--- config.mk ---
export PLATFORM = ihp-sg13g2
export DESIGN_NAME = gray_bcd_converter
export DESIGN_NICKNAME = d
export VERILOG_FILES = /design/src/rtl/gray_bcd_converter.sv
export SDC_FILE = /design/constraint.sdc
export NUM_CORES = 1
export LEC_CHECK = 0
export BUFFER_PORTS_ARGS = -buffer_cell sg13g2_buf_2
export CORE_MARGIN = 24
export CORE_UTILIZATION = 35
export DETAILED_ROUTE_END_ITERATION = 7
export GPL_ROUTABILITY_DRIVEN = 0
export PLACE_DENSITY = 0.55
export SLEW_MARGIN = 5
export SYNTH_ARGS = -nofsm -noshare
export SYNTH_HDL_FRONTEND = slang
export SYNTH_SLANG_ARGS = --single-unit
--- constraint.sdc ---
create_clock -name clk -period 2.2 [get_ports clk]
set_clock_uncertainty 0.2 [all_clocks]
set_input_delay 0.44 -clock clk [delete_from_list [all_inputs] [get_ports clk]]
set_output_delay 0.44 -clock clk [all_outputs]
set_load 0.1 [all_outputs]
--- src/rtl/gray_bcd_converter.sv ---
// Handshaked binary<->Gray converter with iterative double-dabble BCD readout
// of both the accepted word and the converted word.
//
// state   | meaning
// --------+-------------------------------------------------------------
// IDLE    | in_ready high, waiting for a word
// CONVERT | one double-dabble step per cycle on both engines
// DONE    | out_valid high, results held until out_ready
module gray_bcd_converter #(
    parameter int WIDTH  = 8,
    parameter int DIGITS = 3
) (
    input  logic                  clk,
    input  logic                  rst,
    input  logic                  in_valid,
    output logic                  in_ready,
    input  logic [WIDTH-1:0]      data_in,
    input  logic                  mode,
    output logic                  out_valid,
    input  logic                  out_ready,
    output logic [WIDTH-1:0]      data_out,
    output logic [4*DIGITS-1:0]   bcd_in,
    output logic [4*DIGITS-1:0]   bcd_out,
    output logic                  mode_out
);

    function automatic longint pow10(input int n);
        longint p;
        p = 1;
        for (int i = 0; i < n; i++) p = p * 10;
        return p;
    endfunction

    localparam longint MAX_VALUE = (longint'(1) << WIDTH) - 1;
    localparam int     CW        = $clog2(WIDTH);
    localparam logic [CW-1:0] LAST_STEP = CW'(WIDTH - 1);

    generate
        if (WIDTH < 2 || WIDTH > 16 || pow10(DIGITS) <= MAX_VALUE) begin : g_bad_params
            $error("gray_bcd_converter: WIDTH must be 2..16 and DIGITS must hold 2^WIDTH-1");
        end
    endgenerate

    typedef enum logic [1:0] {IDLE, CONVERT, DONE} state_t;

    state_t            state;
    logic [CW-1:0]     step;
    logic [WIDTH-1:0]  val_a;
    logic [WIDTH-1:0]  val_b;
    logic [WIDTH-1:0]  conv;
    logic [4*DIGITS-1:0] adj_a;
    logic [4*DIGITS-1:0] adj_b;

    function automatic logic [4*DIGITS-1:0] dabble_adjust(input logic [4*DIGITS-1:0] b);
        logic [4*DIGITS-1:0] r;
        r = b;
        for (int d = 0; d < DIGITS; d++) begin
            if (b[4*d +: 4] >= 4'd5) r[4*d +: 4] = b[4*d +: 4] + 4'd3;
        end
        return r;
    endfunction

    // Gray->binary is a running XOR from the MSB down.
    always_comb begin
        logic acc;
        conv = '0;
        acc  = 1'b0;
        if (mode) begin
            for (int i = WIDTH - 1; i >= 0; i--) begin
                acc     = acc ^ data_in[i];
                conv[i] = acc;
            end
        end else begin
            conv = data_in ^ (data_in >> 1);
        end
    end

    assign adj_a    = dabble_adjust(bcd_in);
    assign adj_b    = dabble_adjust(bcd_out);
    assign in_ready = (state == IDLE) && !rst;

    always_ff @(posedge clk or posedge rst) begin
        if (rst) begin
            state     <= IDLE;
            step      <= '0;
            val_a     <= '0;
            val_b     <= '0;
            data_out  <= '0;
            bcd_in    <= '0;
            bcd_out   <= '0;
            mode_out  <= 1'b0;
            out_valid <= 1'b0;
        end else begin
            case (state)
                IDLE: begin
                    if (in_valid) begin
                        val_a    <= data_in;
                        val_b    <= conv;
                        data_out <= conv;
                        mode_out <= mode;
                        bcd_in   <= '0;
                        bcd_out  <= '0;
                        step     <= '0;
                        state    <= CONVERT;
                    end
                end
                CONVERT: begin
                    bcd_in  <= {adj_a[4*DIGITS-2:0], val_a[WIDTH-1]};
                    val_a   <= {val_a[WIDTH-2:0], 1'b0};
                    bcd_out <= {adj_b[4*DIGITS-2:0], val_b[WIDTH-1]};
                    val_b   <= {val_b[WIDTH-2:0], 1'b0};
                    step    <= step + CW'(1);
                    if (step == LAST_STEP) begin
                        state     <= DONE;
                        out_valid <= 1'b1;
                    end
                end
                DONE: begin
                    if (out_ready) begin
                        out_valid <= 1'b0;
                        state     <= IDLE;
                    end
                end
                default: state <= IDLE;
            endcase
        end
    end

endmodule

# Word-level counts from Yosys, hierarchy flattened
# Cells that the tools add are included.
op_classes:
  eq_ne: 6
  mux: 23
  n_bitwise: 8
  n_reduce_logical: 9
  n_addsub: 7
  order_cmp: 6
ops:
  columns: ["operator", "count"]
  rows:
  - ["12-bit case mux with 2 select lines", 2]
  - ["8-bit case mux with 2 select lines", 2]
  - ["4-bit by 3-bit greater-or-equal comparator with 1-bit output, second input constant", 6]
  - ["8-bit 2-to-1 mux", 3]
  - ["4-bit by 2-bit adder with 4-bit output, second input constant", 4]
  - ["4-bit 2-to-1 mux", 4]
  - ["12-bit 2-to-1 mux", 1]
  - ["3-bit 2-to-1 mux", 3]
  - ["8-bit by 7-bit bitwise XOR with 8-bit output", 1]
  - ["1-bit bitwise XOR", 7]
  - ["3-bit by 2-bit adder with 3-bit output, second input constant", 2]
  - ["2-bit 2-to-1 mux", 3]
  - ["2-bit inequality test, second input constant", 3]
  - ["2-bit case mux with 3 select lines", 1]
  - ["3-bit case mux with 2 select lines", 1]
  - ["3-bit AND reduction", 2]
  - ["2-bit AND reduction", 2]
  - ["2-bit nonzero test", 2]
  - ["3-bit by 1-bit adder with 3-bit output, second input constant", 1]
  - ["3-bit == test, second input constant", 1]
  - ["2-bit by 1-bit == test with 1-bit output, second input constant", 1]
  - ["2-bit == test, second input constant", 1]
  - ["2-bit logical NOT", 1]
  - ["1-bit 2-to-1 mux", 2]
  - ["3 further kinds", 3]
word_totals:
  ff_bits: 55
  inputBits: 13
  elab_cells: 68
  output_inout_bits: 35

# Logic depth before layout (Yosys ltp)
# Gate-level depths: netlist of run 1.
depth:
  word_depth: 10
  depth_mapped: 7
  mapped_depth_nobuf: 5

# Worst setup path before layout of run 1
# No wires, ideal clock.
synth_path:
  path_kind: "input -> output"
  startpoint: "input rst"
  endpoint: "output in_ready"
  arrival_time_ps: 1358
  path_buffers: 0
  required_time_ps: 1560
  setup_slack_ps: 202
  path_stages: 1
  path_cell_list: "nor3_1"
synth_via:
  elab_chain_len: 2
synth_rtl:
  columns: ["item", "line", "text"]
  rows:
  - ["from (decl)", "14", "input logic rst,"]
  - ["1-bit logical NOT (no source line)", null, null]
  - ["1-bit logical AND", "80", "assign in_ready = (state == IDLE) && !rst;"]
  - ["to (decl)", "16", "output logic in_ready,"]
# No other way between the ends.

# Worst setup path after layout of run 1
layout_path:
  startpoint: "register state[0]"
  endpoint: "output in_ready"
layout_via:
  elab_chain_len: 2
layout_rtl:
  columns: ["item", "line", "text"]
  rows:
  - ["from (decl)", "46", "state_t state;"]
  - ["from (signal assigned)", "84", "state <= IDLE;"]
  - ["from (signal assigned)", "104", "state <= CONVERT;"]
  - ["from (signal assigned)", "114", "state <= DONE;"]
  - ["2-bit logical NOT", "80", null]
  - ["1-bit logical AND", "80", null]
# No other way between the ends.

==> run summary, run 1 <==
Critical Path Max Stage Delay = 240 ps
Initial Utilization = 35.92%
Critical Path, Cell by Cell = buf_1 > nor3_1 > buf_2
Synth warnings = 1
min-delay src = val_b[6]
total power = 4.300 mW
number of global-route vias before repair = 2,359
CTS Sinks = 55
die height = 167.9 µm
routing usage on Metal2 = 11.89%
Synth top area share = 53.56%
global route total overflow = 0
CTS tree = done
min cycle time layout = 1609 ps
GR Util Metal4 = 0%
vias per inst = 6.282
Initial DRT Pass Iterations = 4
GR Util All Layers = 4.650%
core area = 14,010 µm²
pin count of the biggest net entering global routing = 9
Post-Route WL = 9464 µm
Max clock buf depth = 2
pre-CTS setup slack = 378.6 ps
hold path endpoint = val_b[6]
Die X = 167.9 µm
Vias = 2,274
max cap viols = 0
Clock transition at path regs = 50 ps
cell taking the most area after synthesis = dfrbpq_1
worst endpoint required time = 1560 ps
Worst-Skew Late Latency = 230 ps
register area share after synthesis = 53.56%
Post-Syn Area = 5031 µm²
R2R setup slack = 680 ps
Most Crowded Layer GR = Metal2
initial antenna violation count = 0
Fmax achieved = 621.4 MHz
diode count = 0
Num CTS Buffers = 9
CTS root buf = buf_4
outcome = completed
Register-to-Register Path Depth = 6
compound-cell area share of the yosys netlist = 16.25%
HP Class = flop to flop
pins over their fanout limit = 0
Crit-path slowest cell = buf_2
WL/cell = 26.14 µm
syn avg cell area = 17.11 µm²
hold depth = 2
mux cell area share after synthesis = 5.482%
Unique masters post-synth = 27
Fin. Hold Viols = 0
FP Rows = 31
number of synthesized register bits = 55
largest family of logic cells by synthesized area = compound AO/OA/AOI/OAI gates
clock share of power = 8.5%
post-CTS resize count = 0
CP Launch Type = flop
first-pass GRT wire length = 15,220 µm
Port Buf Inserts = 47
hold_buf cts = 0
Worst setup EP type = output port
routing usage on Metal3 = 7.225%
TNS Setup = 0 ps
Pins Over Slew Limit = 0
leakage = 545.7 nW
H-tree Lvls = 3
TAP cells = 0
Worst slew margin = 84.95%
final worst slack = 590.7 ps
Final Util = 40.58%
area grow syn2layout = 12.95%
Critical Path Fanout Max = 6
Peak VDD IR = 9.482 mV
synth top area cells = dfrbpq_1 54%, o21ai_1 7.0%, nand2_1 5.6%
final hold slack = 92.08 ps
Finish-stage setup viols = 0
share of layout cells above drive strength 1 = 17.96%
Gate power share = 42.0%
reg2reg start = state[1]
worst-margin pin slew = 377.5 ps
critical path class = flop to output port
post-synthesis simple-gate area fraction = 14.93%
RSZ-0062 raised after global routing = no
Post-DRT Antenna Nets = 0
xor/xnor share of the synthesized area = 5.771%
setup repair bufs after CTS = 0
cell internal pwr = 2.573 mW
Synth Net Count = 307
initial drt markers = 114
Worst EP arrival = 970 ps
PwrDens = 756.6 nW/µm²
Reg-to-Reg End = bcd_out[9]
IO Pins = 48
Seq pwr share = 49.5%
P_sw = 1.726 mW
die area = 28,190 µm²
switching share of power = 40.14%
DPL Wire Length = 7108 µm
crit share post-route = 73.15%
post-route DRC violation count = 0
NumNets Final = 376
Mapped Cells = 294
[worst max-delay path, delay by kind of cell (launching register included)]
| kind | cells | cell delay (ps) |
|---|---|---|
| buffers and inverters | 2 | 380 |
| flip-flops | 1 | 230 |
| AND/OR/NAND/NOR | 1 | 120 |
[worst max path at each step]
stage | from | endpoint | slack [ps] | depth (start not counted)
floorplan | rst | in_ready | 200 | 1
global placement | data_in[7] | val_b[2] | 420 | 6
detailed placement | data_in[7] | val_b[2] | 380 | 6
CTS | state[0] | in_ready | 580 | 3
global route | state[0] | in_ready | 510 | 3
finish | state[0] | in_ready | 590 | 3
[cell families after synthesis]
logic type,count (synthesis)
compound gates,82
simple gates,90
mux,15
flops,55
xor+xnor,20
buf+inv,32
[layout by cell type (no fill, tap or decap)]
cell type	Yosys	routed
nor2_2	1	1
and2_1	1	1
nor4_1	1	1
buf_4	0	10
mux2_2	2	2
o21ai_1	39	39
inv_1	20	21
and3_1	1	1
nand2b_1	1	1
a221oi_1	2	2
nor4_2	1	1
nand4_1	1	1
xnor2_1	13	13
nand2_1	39	39
a21oi_1	15	15
xor2_1	7	7
nor2b_1	2	2
a21o_1	9	9
nor3_1	10	10
dfrbpq_1	55	55
and4_1	1	1
buf_1	9	18
buf_2	3	51
nand3_1	13	13
nor2_1	16	16
or3_1	2	2
a22oi_1	17	17
mux2_1	13	13
[per-stage QoR]
step | cell area [µm²] | instances
6_report | 5683 | 362
5_1_grt | 5683 | 362
4_1_cts | 5683 | 362
3_5_place_dp | 5547 | 352
3_3_place_gp | 5547 | 352
2_1_floorplan | 5031 | 294
[cell usage after synthesis (all sizes together)]
cell / count
a21o: 9
a21oi: 15
a221oi: 2
a22oi: 17
and2: 1
and3: 1
and4: 1
buf: 12
dfrbpq: 55
inv: 20
mux2: 15
nand2: 39
nand2b: 1
nand3: 13
nand4: 1
nor2: 17
nor2b: 2
nor3: 10
nor4: 2
o21ai: 39
or3: 2
xnor2: 13
xor2: 7
[routing by layer]
| layer | up-vias | routed length [µm] | share of wire, % |
|---|---|---|---|
| Metal3 | 10 | 4182 | 44 |
| Metal2 | 1059 | 5249 | 55 |
| Metal5 | - | 0 | 0 |
| Metal1 | 1205 | - | - |
| Metal4 | 0 | 31 | 0.33 |
[power groups by stage]
stage	registers [mW]	logic, mW	clock network [mW]
final	2.13	1.81	0.365
after global routing	2.17	1.95	0.417
after CTS	2.13	1.83	0.380
after detailed placement	2.15	1.82	0
after global placement	2.15	1.81	0
after floorplan	2.85	0.706	0
[layout make-up]
cell class | instances | area [µm²]
Clock buffer | 9 | 130.6
Clock inverter | 1 | 5.443
Fill cell | 883 | 8323
Inverter | 20 | 108.9
Multi-Input combinational cell | 207 | 2136
Sequential cell | 55 | 2694
Timing Repair Buffer | 70 | 607.8
[flip-flops by register name (all words and copies together) (netlist names)]
name       flops
bcd_in        12
bcd_out       12
data_out       8
mode_out       1
out_valid      1
state          2
step           3
val_a          8
val_b          8
Note: power is estimated with default switching activity, not from simulation.
==> run 2, diff against run 1 <==
Settings changed: PLACE_DENSITY 0.55 to 0.57.
Clock period 2.2 ns to 1.34 ns, I/O delays scaled along.
==> run summary, run 2 (synthesis results as in run 1) <==
Post-Route WL = 9556 µm (+0.97%)
reg2reg start = state[0]
pin count of the biggest net entering global routing = 9 (unchanged)
CP Launch Type = flop
Num CTS Buffers = 9 (unchanged)
critical path class = flop to output port
GR Util All Layers = 4.768% (+0.12 points)
Critical Path Fanout Max = 6 (unchanged)
number of global-route vias before repair = 2,387 (+1.2%)
min cycle time layout = 1250 ps
Reg-to-Reg End = val_a[2]
WL/cell = 24.76 µm (-5.3%)
initial antenna violation count = 0 (unchanged)
Initial Utilization = 35.92% (unchanged)
area grow syn2layout = 19.58%
die height = 167.9 µm (unchanged)
Worst EP arrival = 780 ps (-190 ps)
hold path endpoint = data_out[2]
core area = 14,010 µm² (unchanged)
DPL Wire Length = 7355 µm (+3.5%)
CTS Sinks = 55 (unchanged)
Max clock buf depth = 2 (unchanged)
register area = 2696 µm² (about the same)
Pins Over Slew Limit = 0 (unchanged)
Initial DRT Pass Iterations = 4 (unchanged)
die area = 28,190 µm² (unchanged)
Multi-input gate area = 2154 µm² (+0.85%)
Worst setup EP type = output port
R2R setup slack = 130 ps (-550 ps)
hold depth = 3 (+1)
most common cell after layout, fill and taps aside = buf_2
Final Util = 42.96% (+2.4 points)
TNS Setup = 0 ps (unchanged)
Metal2 WL = 5284 µm (+0.67%)
RSZ-0062 raised after global routing = no
first-pass GRT wire length = 15,460 µm (+1.6%)
IO Pins = 48 (unchanged)
CTS tree = done
HP Class = input pin to flop
pins over their fanout limit = 0 (unchanged)
FP Rows = 31 (unchanged)
Fmax achieved = 799.7 MHz
most frequent cells in the layout = 56 x buf_2, 54 x dfrbpq_1, 39 x o21ai_1, 39 x nand2_1, 26 x buf_1
Peak VDD IR = 13.17 mV (+39%)
CTS root buf = buf_4
PwrDens = 1195 nW/µm² (+58%)
min-delay src = mode
crit share post-route = 93.32%
Metal4 routed WL = 237 µm (+660%)
routed wl Metal3 = 4034 µm (-3.5%)
vias per inst = 6.052 (-3.7%)
Fillers = 878 (-0.57%)
global route total overflow = 0 (unchanged)
Post-DRT Antenna Nets = 0 (unchanged)
worst endpoint required time = 870 ps (-690 ps)
final hold slack = 67.57 ps (-24.51 ps)
max cap viols = 0 (unchanged)
Worst-Skew Late Latency = 240 ps (about the same)
H-tree Lvls = 3 (unchanged)
top flop regs = bcd_in: 12 flops, bcd_out: 12 flops
initial drt markers = 165 (+45%)
Port Buf Inserts = 47 (unchanged)
NumNets Final = 400 (+6.4%)
Die X = 167.9 µm (unchanged)
outcome = completed
Finish-stage setup viols = 0 (unchanged)
Fin. Hold Viols = 0 (unchanged)
TAP cells = 0 (unchanged)
Worst slew margin = 91.07% (+6.1 points)
diode count = 0 (unchanged)
share of layout cells above drive strength 1 = 21.50% (+3.5 points)
Vias = 2,336 (+2.7%)
Clock transition at path regs = 50 ps (about the same)
leakage = 527.4 nW (-3.4%)
CP Launch Point = state[0]
Register-to-Register Path Depth = 6 (unchanged)
post-route DRC violation count = 0 (unchanged)
worst-margin pin slew = 223.8 ps (-153.6 ps)
==> run 2: cell type report <==
type                       count  share of cell area [%]
sequential                    55                   44.81
clock buffer                   9                   2.171
inverter                      20                   1.840
timing repair buffer          94                   15.29
multi-input combinational    207                   35.80
clock inverter                 1                 0.09047
==> run 2: worst max path at each step <==
stage | slack, ps | end
finish | 90 | in_ready
global route | 6 | in_ready
CTS | 0.09 | in_ready
detailed placement | -60 | val_b[2]
global placement | -40 | val_b[2]
floorplan | -40 | val_b[2]
==> run 2: metrics by stage <==
stage / cell area, µm² / instances / worst slack (ps) / power (mW)
detailed placement: 5806 / 372 / -64.53 / 6.639
floorplan: 5051 / 294 / -42.56 / 5.847
CTS: 5975 / 383 / 0.09476 / 7.254
finish: 6017 / 386 / 89.55 / 7.193
global route: 6017 / 386 / 6.412 / 7.601
global placement: 5806 / 372 / -38.75 / 6.595
==> run 2: critical path, cell delays in order (launching register included) <==
cell,delay [ps]
dfrbpq_2,210
buf_4,90
nor3_2,110
buf_8,130
==> run 2: what timing repair did <==
item	4_1_cts	5_1_grt
endpoints found under the setup margin	1	1
endpoints found under the hold margin	1	1
setup buffers	0	2
gates resized for setup	3	2
hold buffers	1	1
==> run 2: metal layers <==
layer | up-vias | share of wire, % | global-route usage [%]
Metal2 | 1042 | 55 | 12.65
Metal1 | 1245 | - | -
Metal4 | 0 | 2.5 | 0
Metal3 | 49 | 42 | 7.053
Metal5 | - | 0 | 0
==> run 2: report_power, final <==
group	internal, mW	switching, mW
Clock	0.250	0.354
Combinational	0.963	2.14
Sequential	3.12	0.365
Total	4.33	2.86
==> run 3, diff against run 2 <==
Settings changed: ABC_AREA set to 1, CAP_MARGIN set to 20, CTS_CLUSTER_SIZE set to 7, PLACE_DENSITY 0.57 to 0.58.
==> run summary, run 3 <==
CP Launch Point = state[0]
pre-CTS setup slack = -55.74 ps (+8.792 ps)
post-route DRC violation count = 0 (unchanged)
H-tree Lvls = 3 (unchanged)
routed wl Metal3 = 4703 µm (+17%)
hold_buf cts = 0 (-1)
Multi-input gate area = 1898 µm² (-12%)
CTS tree = done
Critical Path, Cell by Cell = buf_1 > nor3_2 > buf_8
Post-Route WL = 9294 µm (-2.7%)
NumNets Final = 427 (+6.8%)
register area = 2694 µm² (about the same)
pin count of the biggest net entering global routing = 9 (unchanged)
number of global-route vias before repair = 2,513 (+5.3%)
max cap viols = 0 (unchanged)
share of layout cells above drive strength 1 = 18.64% (-2.9 points)
most frequent cells in the layout = 56 x nand2_1, 55 x dfrbpq_1, 52 x buf_2, 45 x inv_1, 40 x o21ai_1
synth top area cells = dfrbpq_1 55%, nand2_1 8.3%, o21ai_1 7.4%
TNS Setup = 0 ps (unchanged)
IO Pins = 48 (unchanged)
CTS Sinks = 55 (unchanged)
diode count = 0 (unchanged)
largest family of logic cells by synthesized area = simple AND/OR/NAND/NOR gates
total power = 7.786 mW (+8.2%)
design area = 5857 µm² (-2.7%)
final hold slack = 34.77 ps (-32.80 ps)
Finish-stage setup viols = 0 (unchanged)
pins over their fanout limit = 0 (unchanged)
core area = 13,440 µm² (-4.0%)
TAP cells = 0 (unchanged)
Worst EP arrival = 780 ps (about the same)
Vias = 2,331 (-0.21%)
Synth top cells by count = 56 x nand2_1, 55 x dfrbpq_1, 45 x inv_1
xor/xnor share of the synthesized area = 1.474% (-4.3 points)
FP Rows = 30 (-3.2%)
Post-DRT Antenna Nets = 0 (unchanged)
Max clock buf depth = 2 (unchanged)
HP Class = input pin to flop
WL/cell = 22.50 µm (-9.1%)
cell taking the most area after synthesis = dfrbpq_1
syn avg cell area = 15.29 µm² (-11%)
Num CTS Buffers = 9 (unchanged)
Critical Path Fanout Max = 4 (-2)
RSZ-0062 raised after global routing = no
final worst slack = 91.31 ps (+1.751 ps)
Critical Path Max Stage Delay = 180 ps (-30 ps)
CP Launch Type = flop
Peak VDD IR = 11.74 mV (-11%)
Unique masters post-synth = 21 (-22%)
reg2reg start = state[1]
register area share after synthesis = 54.72% (+1.2 points)
Area after DPL = 5701 µm² (-1.8%)
WP buf/inv = 2 (unchanged)
initial drt markers = 92 (-44%)
min-delay src = data_in[0]
die height = 166.6 µm (-0.76%)
Fmax achieved = 800.8 MHz (+0.14%)
outcome = completed
GR Util All Layers = 4.578% (-0.19 points)
Metal4 routed WL = 44 µm (-81%)
PwrDens = 1329 nW/µm² (+11%)
compound-cell area share of the yosys netlist = 17.20% (+0.95 points)
Worst slew margin = 90.50% (-0.58 points)
die area = 27,760 µm² (-1.5%)
Crit-path slowest cell = dfrbpq_1
most common cell in the netlist = nand2_1
most common cell after layout, fill and taps aside = nand2_1
Die X = 166.6 µm (-0.76%)
Worst-Skew Late Latency = 230 ps (about the same)
Pins Over Slew Limit = 0 (unchanged)
crit share post-route = 93.19% (-0.13 points)
top flop regs = bcd_in: 12 flops, bcd_out: 12 flops
Clock transition at path regs = 50 ps (about the same)
Fin. Hold Viols = 0 (unchanged)
Fillers = 808 (-8.0%)
Metal2 WL = 4546 µm (-14%)
min cycle time layout = 1249 ps (-1.751 ps)
CP top delay family = buffers and inverters
initial antenna violation count = 0 (unchanged)
Synth Net Count = 335 (+9.1%)
DPL Wire Length = 7334 µm (-0.30%)
mux cell area share after synthesis = 0.7370% (-4.7 points)
leakage = 508.0 nW (-3.7%)
worst endpoint required time = 870 ps (about the same)
CTS root buf = buf_4
critical path class = flop to output port
number of synthesized register bits = 55 (unchanged)
first-pass GRT wire length = 14,970 µm (-3.2%)
Initial Utilization = 36.63% (+0.70 points)
global route total overflow = 0 (unchanged)
Port Buf Inserts = 47 (unchanged)
post-synthesis simple-gate area fraction = 18.87% (+3.9 points)
Initial DRT Pass Iterations = 4 (unchanged)
Synth warnings = 1 (unchanged)
top_reg_cell synth = dfrbpq_1
worst-margin pin slew = 238.3 ps (+14.45 ps)
area grow syn2layout = 18.94%
vias per inst = 5.644 (-6.7%)
Post-Syn Area = 4924 µm² (-2.1%)
Worst setup EP type = output port
Mapped Cells = 322 (+9.5%)
Synth top area share = 54.72% (+1.2 points)
## run 3: cell families (layout without fill, tap and decap cells)
| family | Yosys count | after routing |
|---|---|---|
| muxes | 2 | 2 |
| DFF | 55 | 55 |
| and+or+nand+nor | 116 | 116 |
| xor gates and xnor gates | 5 | 5 |
| AOI/OAI and AO/OA | 87 | 87 |
| buffers and inverters | 57 | 148 |
## run 3: worst register-to-register path, stage delays in order, from the launching register on
cell	delay, ps
dfrbpq_1	220
nor2_1	100
buf_1	130
buf_1	200
buf_1	120
nand2_1	50
nand3_1	40
## run 3: power by group
part / internal [mW] / switching (mW) / total [mW]
Sequential: 3.26 / 0.295 / 3.55
Clock: 0.250 / 0.337 / 0.588
Combinational: 1.02 / 2.62 / 3.65
## run 3: worst paths after layout
kind,endpoint,slack (ps),depth (start not counted)
min reg2reg,bcd_in[0],90,2
min,val_a[0],30,3
max,in_ready,90,3
max reg2reg,val_a[7],150,6
min in group asynchronous,val_a[2],120,2
max in group asynchronous,val_a[5],510,3
## run 3: per-stage QoR
| stage | cells | util, % |
|---|---|---|
| global route | 413 | 43.56 |
| detailed placement | 403 | 42.40 |
| global placement | 403 | 42.40 |
| finish | 413 | 43.56 |
| CTS | 413 | 43.45 |
| floorplan | 322 | - |
## run 3: layer usage
metal | global-route usage, % | part of all wire [%] | up-vias
Metal3 | 8.361 | 51 | 18
Metal1 | - | - | 1288
Metal2 | 10.10 | 49 | 1025
Metal5 | 0 | 0 | -
Metal4 | 0 | 0.47 | 0
## run 3: timing repair
action	4_1_cts	5_1_grt
gates resized for setup	1	2
setup endpoints to repair	1	2
setup buffers	0	0
## run 3: layout make-up
type                       instances  area share (%)
timing repair buffer              92           14.93
sequential                        55           46.00
multi-input combinational        210           32.40
clock inverter                     1         0.09294
clock buffer                       9           2.230
inverter                          46           4.337
